==> config.mk <==
export PLATFORM = asap7
export DESIGN_NAME = multicycle_ctrl
export DESIGN_NICKNAME = d
export VERILOG_FILES = /design/src/rtl/multicycle_ctrl.sv
export SDC_FILE = /design/constraint.sdc
export NUM_CORES = 1
export LEC_CHECK = 0
export BUFFER_PORTS_ARGS = -buffer_cell BUFx4_ASAP7_75t_R
export CAP_MARGIN = 15
export CORE_ASPECT_RATIO = 0.6
export CORE_UTILIZATION = 35
export CORNER = WC
export DETAILED_ROUTE_END_ITERATION = 8
export PLACE_DENSITY_LB_ADDON = 0.25
export SYNTH_ARGS = -nofsm -noshare
export SYNTH_HDL_FRONTEND = slang
export SYNTH_SLANG_ARGS = --single-unit
==> constraint.sdc <==
# times in ps, capacitances in fF
create_clock -name clk -period 1580 [get_ports clk]
set_input_delay 158 -clock clk [delete_from_list [all_inputs] [get_ports clk]]
set_output_delay 158 -clock clk [all_outputs]
set_load 5 [all_outputs]
==> src/rtl/multicycle_ctrl.sv <==
`default_nettype none
// +--------------------------------------------------------------------------+
// | multicycle_ctrl: FETCH/DECODE/EXEC/MEM/WB sequencer for an RV32I datapath |
// | rev 1.0                                                                   |
// +--------------------------------------------------------------------------+
module multicycle_ctrl #(
  parameter int TIMEOUT = 255
) (
  input  logic        clk,
  input  logic        reset,
  input  logic [31:0] instr,
  input  logic        mem_ready,
  output logic        mem_req,
  output logic        mem_we,
  output logic        iord,
  output logic        ir_write,
  output logic        pc_write,
  output logic        pc_write_cond,
  output logic        pc_src,
  output logic        alu_src_a,
  output logic [1:0]  alu_src_b,
  output logic [1:0]  alu_op,
  output logic        reg_write,
  output logic        mem_to_reg,
  output logic        retire,
  output logic [31:0] instret,
  output logic        fault,
  output logic [2:0]  state
);

  typedef enum logic [2:0] {
    S_IDLE   = 3'd0,
    S_FETCH  = 3'd1,
    S_DECODE = 3'd2,
    S_EXEC   = 3'd3,
    S_MEM    = 3'd4,
    S_WB     = 3'd5,
    S_FAULT  = 3'd7
  } state_t;

  localparam logic [6:0] OP_R   = 7'b0110011;
  localparam logic [6:0] OP_I   = 7'b0010011;
  localparam logic [6:0] OP_LW  = 7'b0000011;
  localparam logic [6:0] OP_SW  = 7'b0100011;
  localparam logic [6:0] OP_BR  = 7'b1100011;
  localparam logic [6:0] OP_JAL = 7'b1101111;

  // Timeout fires on the not-ready cycle that would bring the count to TIMEOUT.
  localparam logic [7:0] WAIT_LIMIT = 8'(TIMEOUT - 1);

  state_t      state_q;
  state_t      state_d;
  logic [7:0]  wait_cnt;
  logic [31:0] instret_q;
  logic        fault_q;

  logic [6:0]  opcode;
  logic        is_r;
  logic        is_i;
  logic        is_lw;
  logic        is_sw;
  logic        is_br;
  logic        is_jal;
  logic        legal;
  logic        mem_phase;
  logic        waiting;
  logic        timed_out;
  logic        unused_instr_hi;

  assign opcode          = instr[6:0];
  assign unused_instr_hi = ^instr[31:7];

  assign is_r   = (opcode == OP_R);
  assign is_i   = (opcode == OP_I);
  assign is_lw  = (opcode == OP_LW);
  assign is_sw  = (opcode == OP_SW);
  assign is_br  = (opcode == OP_BR);
  assign is_jal = (opcode == OP_JAL);
  assign legal  = is_r | is_i | is_lw | is_sw | is_br | is_jal;

  // Derived from state rather than mem_req so the timeout path has no comb loop.
  assign mem_phase = (state_q == S_FETCH) || (state_q == S_MEM);
  assign waiting   = mem_phase && !mem_ready;
  assign timed_out = waiting && (wait_cnt == WAIT_LIMIT);

  always_ff @(posedge clk) begin
    if (reset) begin
      state_q   <= S_IDLE;
      wait_cnt  <= 8'd0;
      instret_q <= 32'd0;
      fault_q   <= 1'b0;
    end else begin
      state_q  <= state_d;
      wait_cnt <= waiting ? wait_cnt + 8'd1 : 8'd0;
      if (retire) begin
        instret_q <= instret_q + 32'd1;
      end
      if (state_d == S_FAULT) begin
        fault_q <= 1'b1;
      end
    end
  end

  always_comb begin
    state_d       = state_q;
    mem_req       = 1'b0;
    mem_we        = 1'b0;
    iord          = 1'b0;
    ir_write      = 1'b0;
    pc_write      = 1'b0;
    pc_write_cond = 1'b0;
    pc_src        = 1'b0;
    alu_src_a     = 1'b0;
    alu_src_b     = 2'b00;
    alu_op        = 2'b00;
    reg_write     = 1'b0;
    mem_to_reg    = 1'b0;
    retire        = 1'b0;

    case (state_q)
      S_IDLE: begin
        state_d = S_FETCH;
      end

      S_FETCH: begin
        mem_req   = 1'b1;
        alu_src_b = 2'b01;
        if (mem_ready) begin
          ir_write = 1'b1;
          pc_write = 1'b1;
          state_d  = S_DECODE;
        end else if (timed_out) begin
          state_d = S_FAULT;
        end
      end

      S_DECODE: begin
        alu_src_b = 2'b10;
        state_d   = legal ? S_EXEC : S_FAULT;
      end

      S_EXEC: begin
        if (is_r) begin
          alu_src_a = 1'b1;
          alu_op    = 2'b10;
          state_d   = S_WB;
        end else if (is_i) begin
          alu_src_a = 1'b1;
          alu_src_b = 2'b10;
          alu_op    = 2'b10;
          state_d   = S_WB;
        end else if (is_lw || is_sw) begin
          alu_src_a = 1'b1;
          alu_src_b = 2'b10;
          state_d   = S_MEM;
        end else if (is_br) begin
          alu_src_a     = 1'b1;
          alu_op        = 2'b01;
          pc_write_cond = 1'b1;
          pc_src        = 1'b1;
          retire        = 1'b1;
          state_d       = S_FETCH;
        end else if (is_jal) begin
          reg_write = 1'b1;
          pc_write  = 1'b1;
          pc_src    = 1'b1;
          retire    = 1'b1;
          state_d   = S_FETCH;
        end else begin
          state_d = S_FAULT;
        end
      end

      S_MEM: begin
        mem_req = 1'b1;
        iord    = 1'b1;
        mem_we  = is_sw;
        if (mem_ready) begin
          if (is_sw) begin
            retire  = 1'b1;
            state_d = S_FETCH;
          end else begin
            state_d = S_WB;
          end
        end else if (timed_out) begin
          state_d = S_FAULT;
        end
      end

      S_WB: begin
        reg_write  = 1'b1;
        mem_to_reg = is_lw;
        retire     = 1'b1;
        state_d    = S_FETCH;
      end

      S_FAULT: begin
        state_d = S_FAULT;
      end

      default: begin
        state_d = S_FAULT;
      end
    endcase
  end

  assign instret = instret_q;
  assign fault   = fault_q;
  assign state   = state_q;

endmodule
`default_nettype wire

==> results of run 1 <==
[power by group through the flow]
stage / combinational, uW / clock, uW / sequential (uW)
floorplan: 6.22 / 0 / 27.6
global placement: 7.74 / 0 / 28.0
detailed placement: 7.75 / 0 / 28.0
CTS: 7.76 / 19.7 / 26.8
global route: 8.02 / 20.6 / 26.9
finish: 7.73 / 19.5 / 26.9
[kinds of logic (layout without fill, tap and decap cells)]
group / after synthesis / count (layout) / synth area share (%)
and+or+nand+nor: 143 / 143 / 34.9
buffers and inverters: 61 / 112 / 9.27
DFF: 44 / 44 / 33.4
xor gates and xnor gates: 12 / 12 / 5.02
AOI/OAI and AO/OA: 58 / 58 / 17.3
[area by class of cell]
cell class / count / area share, %
Sequential cell: 44 / 28.0
Timing Repair Buffer: 61 / 13.5
Clock buffer: 8 / 2.49
Multi-Input combinational cell: 213 / 48.0
Inverter: 43 / 4.21
Tap cell: 58 / 3.70
[final timing paths]
kind | from | end | slack, ps | depth (start not counted)
max | state[2]$_SDFF_PP0_ | retire | 820 | 6
min | instret[9]$_SDFFE_PP0P_ | instret[9]$_SDFFE_PP0P_ | 88 | 1
max reg2reg | instret[4]$_SDFFE_PP0P_ | instret[27]$_SDFFE_PP0P_ | 1009 | 6
min reg2reg | instret[9]$_SDFFE_PP0P_ | instret[9]$_SDFFE_PP0P_ | 88 | 1
[flip-flops by register name, indices dropped and copies added (netlist names)]
register  cells
fault         1
instret      32
state         3
wait_cnt      8
[per-layer routing]
layer	up-vias	global-route usage, %	routed length [um]
M7	-	0	0
M6	0	0	0
M5	0	2.03	32
M4	50	2.56	66
M3	150	9.36	299
M2	1539	15.4	370
M1	1180	-	-
[worst max-delay path, cell delays in order (launching register included)]
cell,delay (ps)
DFFHQNx1,134
INVx3,39
AND3x1,54
NAND3x1,82
AND2x6,89
INVx1,50
BUFx4,62
[stage by stage]
| stage | area [um2] | util, % |
|---|---|---|
| after global placement | 44.6 | 42.4 |
| final | 45.8 | 43.5 |
| after floorplan | 38.4 | - |
| after global routing | 45.8 | 43.5 |
| after detailed placement | 44.6 | 42.4 |
| after CTS | 45.8 | 43.5 |
[placed cells by master, fill, tap and decap left out, types with 5 or more instances in the layout]
cell	netlist	final
AND2x2	19	19
AND3x1	25	25
AO21x1	16	16
AOI21x1	10	10
BUFx4	1	65
DFFHQNx1	44	44
INVx1	41	41
NAND2x1	12	12
NOR2x1	8	8
OA21x2	5	5
OAI21x1	19	19
OR2x2	10	10
OR3x1	35	35
OR4x1	18	18
XNOR2x2	10	10
==> results.py, run 1 <==
metrics = {
    "detailed_routing": {
        "wl_per_cell_um": 1.80,
        "vias_per_cell": 6.84,
        "ant_nets": 0,
        "drc": 0,
        "dr.first_iter.drc_count": 69,
        "vias": 2919,
        "wl_um": 768,
        "drt_first_pass_iters": 3,
    },
    "logic_synthesis": {
        "syn_inst": 318,
        "synth_area_leaders": "DFFHQNx1, OR3x1, OAI21x1",
        "ys_ff_latch": 44,
        "syn-cell-area_um2": 38.4,
        "synthesis.nets": 353,
        "synthTopCellsByCount": "DFFHQNx1, INVx1, OR3x1",
        "synth_flop_cell": "DFFHQNx1",
        "netlist.area_leader.share_pct": 33.4,
        "yosysSeqAreaShare_pct": 33.4,
        "yosysMostFrequentCell": "DFFHQNx1",
        "ys_async_sr_fraction_pct": 0,
        "yosysTopAreaCell": "DFFHQNx1",
        "avgSynthCellArea_um2": 0.121,
        "synth_cell_types": 35,
        "ys_warn_count": 1,
    },
    "power_and_ir_drop": {
        "internal_power_uw": 40.1,
        "leakage_uw": 0.694,
        "swShare_pct": 24.5,
        "p_per_area_nw_per_um2": 1180,
        "seqPwrFrac_pct": 49.6,
        "power.net_switching_uw": 13.3,
        "power.total_uw": 54.1,
        "ir_drop_v": 0.000339,
        "pwr-share-clk_pct": 36.1,
        "p_comb_share_pct": 14.3,
    },
    "floorplanning": {
        "die-area_um2": 157,
        "fp.coreArea_um2": 105,
        "start_util_pct": 36.4,
        "fp.dieW_um": 15.5,
        "rows": 29,
        "die_y_um": 10.1,
        "io_pins": 86,
    },
    "cts": {
        "clk_pin_slew_ps": 41,
        "postCtsHoldBufs": 0,
        "cts_tree": "built",
        "cts_setup_buffers": 0,
        "cts_buffers": 5,
        "clockRootBuffer": "BUFx4",
        "clockBufferDepth": 2,
        "htreeDepth": 2,
        "ctsResizeCount": 0,
        "worstSkewPairLatency_ps": 83,
        "clkSinkCount": 44,
    },
    "placement": {
        "pre_cts_ws_ps": 854,
        "gp_congestion": 0.565,
        "dp.cells": 419,
        "post-dp-hpwl_um": 591,
        "portBuffers": 60,
    },
    "timing": {
        "finalCritPeriodShare_pct": 48.1,
        "max_slew_margin_pct": 57.9,
        "hold_viol": 0,
        "fin_skew_ps": 5.99,
        "grt_setup_unrepaired": "false",
        "worst-slew-pin-transition_ps": 135,
        "hold_slack_ps": 87.9,
        "fin_ws_ps": 820,
        "timing.fmax_mhz": 1320,
        "setup_violations": 0,
        "tns_ps": 0,
        "fin_crit_ps": 760,
        "maxSlewViolCount": 0,
    },
    "grt": {
        "grt_pass1_wl_um": 1210,
        "grt_max_degree": 36,
        "track_usage_pct": 5.98,
        "first_global_vias": 2582,
        "grt_overflow": 0,
    },
    "setup_path": {
        "required_ps": 1422,
        "setup.worst_path.start_class": "register",
        "cp-end-kind": "output port",
        "cp_max_fo": 35,
        "worstPathArrival_ps": 602,
        "path_class": "reg -> out",
    },
    "flow_run": {
        "maxCapViolations": 0,
    },
    "cells_and_area": {
        "drive_gt1_share_pct": 35.0,
        "ff_latch_area_um2": 12.8,
        "fill_cells": 529,
        "multi_input_area_um2": 22.0,
        "area_growth_pct": 19.3,
        "diodes": 0,
        "fin_cells": 427,
        "nNetsFinal": 403,
    },
    "hold_path": {
        "hp-class": "reg -> reg",
    },
    "run_status": {
        "outcome": "finished clean",
    },
}
(Power assumes the default switching activity.)
==> inputs of run 2 (changes only) <==
==> constraint.sdc (replaced) <==
# times in ps, capacitances in fF
create_clock -name clk -period 670 [get_ports clk]
set_input_delay 67 -clock clk [delete_from_list [all_inputs] [get_ports clk]]
set_output_delay 67 -clock clk [all_outputs]
set_load 5 [all_outputs]
==> results.py, run 2 (synthesis results as in run 1) <==
metrics = {
    "run_status": {
        "outcome": "finished clean",
    },
    "hold_path": {
        "whs_endpoint": "instret[14]$_SDFFE_PP0P_",
        "min_from": "reset",
        "whs_path_depth": 2,
        "hp-class": "in -> reg",
    },
    "grt": {
        "track_usage_pct": 6.17,
        "first_global_vias": 2738,
        "grt_overflow": 0,
        "grt_pass1_wl_um": 1260,
        "grt_max_degree": 36,
    },
    "timing": {
        "grt_setup_unrepaired": "false",
        "fin_crit_ps": 635,
        "hold_viol": 0,
        "finalCritPeriodShare_pct": 94.7,
        "max_slew_margin_pct": 41.4,
        "worst-slew-pin-transition_ps": 188,
        "setup_violations": 0,
        "fin_skew_ps": 5.59,
        "timing.fmax_mhz": 1580,
        "maxSlewViolCount": 0,
        "fin_ws_ps": 35.3,
        "tns_ps": 0,
    },
    "floorplanning": {
        "fp.dieW_um": 15.5,
        "rows": 29,
        "die_y_um": 10.1,
        "die-area_um2": 157,
        "fp.coreArea_um2": 105,
        "io_pins": 86,
        "start_util_pct": 36.4,
    },
    "cts": {
        "cts_buffers": 5,
        "postCtsHoldBufs": 0,
        "ctsResizeCount": 0,
        "clk_pin_slew_ps": 41,
        "clkSinkCount": 44,
        "clockBufferDepth": 2,
        "htreeDepth": 2,
        "worstSkewPairLatency_ps": 83,
        "clockRootBuffer": "BUFx4",
        "cts_tree": "built",
        "cts_setup_buffers": 0,
    },
    "power_and_ir_drop": {
        "p_per_area_nw_per_um2": 2550,
        "leakage_uw": 0.689,
        "ir_drop_v": 0.00113,
    },
    "setup_path": {
        "cp_cell_sequence": "AND3x1, NAND3x1, AND2x6, INVx1, BUFx4",
        "reg2reg_depth": 6,
        "crit_slowest_cell": "DFFHQNx1",
        "required_ps": 603,
        "rrSetupSlack_ps": 100,
        "rr_startpoint": "instret[4]$_SDFFE_PP0P_",
        "timing.rr.end": "instret[27]$_SDFFE_PP0P_",
        "cp-end-kind": "output port",
        "slowest_delay_ps": 122,
        "cp_max_fo": 35,
        "setup.worst_path.start_class": "register",
        "path_class": "reg -> out",
        "worstPathArrival_ps": 568,
    },
    "cells_and_area": {
        "final_util_pct": 43.3,
        "area_growth_pct": 18.8,
        "ff_latch_area_um2": 12.8,
        "diodes": 0,
        "drive_gt1_share_pct": 35.3,
        "multi_input_area_um2": 22.0,
        "nNetsFinal": 405,
        "largest_reg_flops": 32,
        "fill_cells": 523,
        "final_cell_mix": "BUFx4, DFFHQNx1, INVx1, OR3x1, AND3x1",
        "mostFrequentLayoutCell": "BUFx4",
    },
    "flow_run": {
        "maxCapViolations": 0,
    },
    "placement": {
        "pre_cts_ws_ps": 108,
        "post-dp-hpwl_um": 605,
        "portBuffers": 60,
        "gp_congestion": 0.568,
    },
    "detailed_routing": {
        "wl_um": 784,
        "dr.first_iter.drc_count": 35,
        "ant_nets": 0,
        "drc": 0,
        "drt_first_pass_iters": 2,
        "vias_per_cell": 6.96,
        "wl_per_cell_um": 1.83,
        "vias": 2985,
    },
}
[run 2: cell types whose count changed in the layout (fill, tap and decap cells not counted)]
cell | previous run | this run
INVx5 | 0 | 1
BUFx24 | 1 | 0
INVx3 | 1 | 2
BUFx2 | 2 | 3
[run 2: where the power goes]
part / switching (uW) / internal (uW) / leakage [uW]
clock network: 21.2 / 14.0 / 0.0130
logic: 10.1 / 7.46 / 0.565
registers: 0.972 / 61.8 / 0.111
total: 32.3 / 83.2 / 0.689
[run 2: layout make-up]
class / instances / share of cell area (%)
clock buffer: 6 / 1.38
timing repair buffer: 63 / 13.9
tap: 58 / 3.71
multi-input combinational: 213 / 48.2
inverter: 43 / 4.22
sequential: 44 / 28.2
clock inverter: 2 / 0.384
[run 2: routing by layer]
layer,track usage (%),vias up,share of wire [%],wire length [um]
M2,15.8,1589,48,374
M3,9.95,162,40,310
M7,0,-,0,0
M5,1.97,0,4.5,35
M4,2.54,50,8.2,64
M6,0,0,0,0
M1,-,1184,-,-
[run 2: how the worst max path moves through the flow]
stage / start / to / slack, ps / cells after the start
global route: state[0]$_SDFF_PP0_ / retire / 16 / 5
finish: state[0]$_SDFF_PP0_ / retire / 35 / 5
CTS: state[0]$_SDFF_PP0_ / retire / 38 / 5
global placement: instret[4]$_SDFFE_PP0P_ / instret[27]$_SDFFE_PP0P_ / 110 / 6
detailed placement: instret[4]$_SDFFE_PP0P_ / instret[27]$_SDFFE_PP0P_ / 108 / 6
floorplan: instret[4]$_SDFFE_PP0P_ / instret[27]$_SDFFE_PP0P_ / 146 / 8
[run 2: critical path, delay by kind of cell (launching register included)]
family                 cells  cell delay (ps)
buffers and inverters      2              116
DFF                        1              122
and+or+nand+nor            3              240
[run 2: per-stage QoR]
step                      power (uW)  std cells  hold WS, ps  instance area (um2)
after floorplan                 79.0        318         67.2                 38.4
after global placement          83.5        421         86.1                 44.8
after detailed placement        83.6        421         86.7                 44.8
after CTS                        117        429         23.8                 45.6
after global routing             119        429         22.6                 45.6
final                            116        429         24.9                 45.6
==> inputs of run 3 (changes only) <==
--- a/config.mk
+++ b/config.mk
@@ -5,6 +5,7 @@
 export SDC_FILE = /design/constraint.sdc
 export NUM_CORES = 1
 export LEC_CHECK = 0
+export ABC_AREA = 1
 export BUFFER_PORTS_ARGS = -buffer_cell BUFx4_ASAP7_75t_R
 export CAP_MARGIN = 15
 export CORE_ASPECT_RATIO = 0.6
@@ -12,6 +13,7 @@
 export CORNER = WC
 export DETAILED_ROUTE_END_ITERATION = 8
 export PLACE_DENSITY_LB_ADDON = 0.25
+export RECOVER_POWER = 50
 export SYNTH_ARGS = -nofsm -noshare
 export SYNTH_HDL_FRONTEND = slang
 export SYNTH_SLANG_ARGS = --single-unit
==> results.py, run 3 <==
metrics = {
    "run_status": {
        "outcome": "finished clean",
    },
    "logic_synthesis": {
        "ys_async_sr_fraction_pct": 0,
        "yosysMostFrequentCell": "INVx1",
        "synthTopCellsByCount": "INVx1, NOR2x1, NAND2x1",
        "yosysSeqAreaShare_pct": 27.1,
        "syn-cell-area_um2": 47.3,
        "synth_flop_cell": "DFFHQNx1",
        "synth_cell_types": 29,
        "synthesis.nets": 452,
        "avgSynthCellArea_um2": 0.113,
        "ys_warn_count": 1,
        "ys_ff_latch": 44,
        "yosysTopAreaCell": "DFFHQNx1",
        "synth_area_leaders": "DFFHQNx1, NOR2x1, NAND2x1",
        "syn_inst": 417,
        "netlist.area_leader.share_pct": 27.1,
    },
    "grt": {
        "grt_overflow": 0,
        "grt_pass1_wl_um": 1530,
        "first_global_vias": 3268,
        "grt_max_degree": 25,
        "track_usage_pct": 6.34,
    },
    "timing": {
        "fin_crit_ps": 607,
        "timing.fmax_mhz": 1650,
        "max_slew_margin_pct": 39.1,
        "setup_violations": 0,
        "grt_setup_unrepaired": "false",
        "finalCritPeriodShare_pct": 90.6,
        "tns_ps": 0,
        "fin_skew_ps": 5.60,
        "maxSlewViolCount": 0,
        "worst-slew-pin-transition_ps": 195,
        "hold_viol": 0,
    },
    "flow_run": {
        "maxCapViolations": 0,
    },
    "cells_and_area": {
        "final_cell_mix": "INVx1, BUFx4, NOR2x1, NAND2x1, DFFHQNx1",
        "largest_reg_flops": 32,
        "diodes": 0,
        "drive_gt1_share_pct": 24.6,
        "final_area_um2": 54.9,
        "fill_cells": 702,
        "mostFrequentLayoutCell": "INVx1",
        "nNetsFinal": 509,
        "area_growth_pct": 16.0,
    },
    "setup_path": {
        "cpMostUsedCell": "NAND2x2",
        "crit_slowest_cell": "DFFHQNx1",
        "slowest_delay_ps": 119,
        "setup.worst_path.start_class": "register",
        "crit_family": "buffers and inverters",
        "crit_buf_inv": 3,
        "path_class": "reg -> reg",
        "cp_cell_sequence": "INVx1, NAND2x2, NOR2x2, AOI21x1, NAND2x2, BUFx2, INVx3, NAND2x1, AND3x2",
        "cp-end-kind": "register",
        "worstPathArrival_ps": 670,
        "cp_max_fo": 16,
        "required_ps": 733,
    },
    "cts": {
        "clk_pin_slew_ps": 41,
        "clockBufferDepth": 2,
        "cts_tree": "built",
        "worstSkewPairLatency_ps": 85,
        "ctsResizeCount": 0,
        "clockRootBuffer": "BUFx4",
        "htreeDepth": 2,
        "clkSinkCount": 44,
        "cts_buffers": 5,
        "postCtsHoldBufs": 0,
    },
    "floorplanning": {
        "die-area_um2": 187,
        "fp.coreArea_um2": 133,
        "start_util_pct": 35.5,
        "io_pins": 86,
        "rows": 33,
        "die_y_um": 11.0,
        "fp.dieW_um": 17.0,
    },
    "power_and_ir_drop": {
        "power.net_switching_uw": 47.8,
        "p_comb_share_pct": 27.3,
        "p_per_area_nw_per_um2": 2510,
        "swShare_pct": 34.7,
        "seqPwrFrac_pct": 48.1,
        "pwr-share-clk_pct": 24.6,
        "leakage_uw": 0.760,
        "internal_power_uw": 89.3,
        "ir_drop_v": 0.000797,
    },
    "detailed_routing": {
        "wl_um": 939,
        "drc": 0,
        "dr.first_iter.drc_count": 53,
        "ant_nets": 0,
        "drt_first_pass_iters": 3,
        "vias_per_cell": 6.30,
        "vias": 3410,
        "wl_per_cell_um": 1.74,
    },
    "placement": {
        "portBuffers": 60,
        "post-dp-hpwl_um": 753,
        "gp_congestion": 0.538,
        "place_area_um2": 54.2,
    },
    "hold_path": {
        "hp-class": "in -> reg",
    },
}
[run 3: per-layer routing]
metal  share of wire [%]  up-vias  wire [um]  global-route usage, %
M5                   2.7        0         25                   1.22
M6                     0        0          0                      0
M4                   6.3       42         59                   2.25
M3                    40      134        377                   10.5
M7                     0        -          0                      0
M2                    51     1803        476                   17.2
M1                     -     1431          -                      -
[run 3: area by class of cell]
cell class / count / area (um2) / share of cell area [%]
sequential: 44 / 12.8 / 23.4
timing repair buffer: 62 / 6.34 / 11.6
tap: 66 / 1.92 / 3.51
inverter: 72 / 3.19 / 5.82
multi-input combinational: 289 / 29.9 / 54.4
clock inverter: 3 / 0.219 / 0.399
clock buffer: 5 / 0.510 / 0.930
[run 3: repair_timing]
action | CTS | global route
endpoints found under the hold margin | 0 | 0
endpoints found under the setup margin | 0 | 1
setup buffers | 0 | 1
[run 3: cell families after synthesis]
group,after synthesis,share of synthesized area (%)
AOI/OAI and AO/OA,84,20.3
buffers and inverters,84,9.74
and+or+nand+nor,199,40.8
xor gates and xnor gates,6,2.03
DFF,44,27.1
[run 3: power by group through the flow]
stage	logic, uW	clock network (uW)	registers (uW)
5_1_grt	39.4	36.6	66.5
3_5_place_dp	37.8	0	69.4
6_report	37.6	34.0	66.3
3_3_place_gp	37.7	0	69.3
4_1_cts	37.9	34.4	66.7
2_1_floorplan	31.5	0	67.6
[run 3: per-stage QoR]
stage / hold WS, ps / util, % / total power [uW] / setup slack [ps] / cells
after floorplan: 82.4 / - / 99.1 / 214 / 417
after global placement: 85.6 / 40.6 / 107 / 109 / 532
after detailed placement: 87.1 / 40.6 / 107 / 108 / 532
after CTS: 31.6 / 41.2 / 139 / 7.96 / 540
after global routing: 31.4 / 41.2 / 143 / 30.9 / 541
final: 30.8 / 41.2 / 138 / 63.0 / 541
[run 3: final timing paths]
| check | start | endpoint | slack, ps | cells past startpoint |
|---|---|---|---|---|
| worst max register to register | state[0]$_SDFF_PP0_ | instret[0]$_SDFFE_PP0P_ | 63 | 9 |
| worst min-delay path | reset | instret[11]$_SDFFE_PP0P_ | 31 | 2 |
| worst min register to register | instret[3]$_SDFFE_PP0P_ | instret[3]$_SDFFE_PP0P_ | 86 | 1 |
| worst max-delay path | state[0]$_SDFF_PP0_ | instret[0]$_SDFFE_PP0P_ | 63 | 9 |
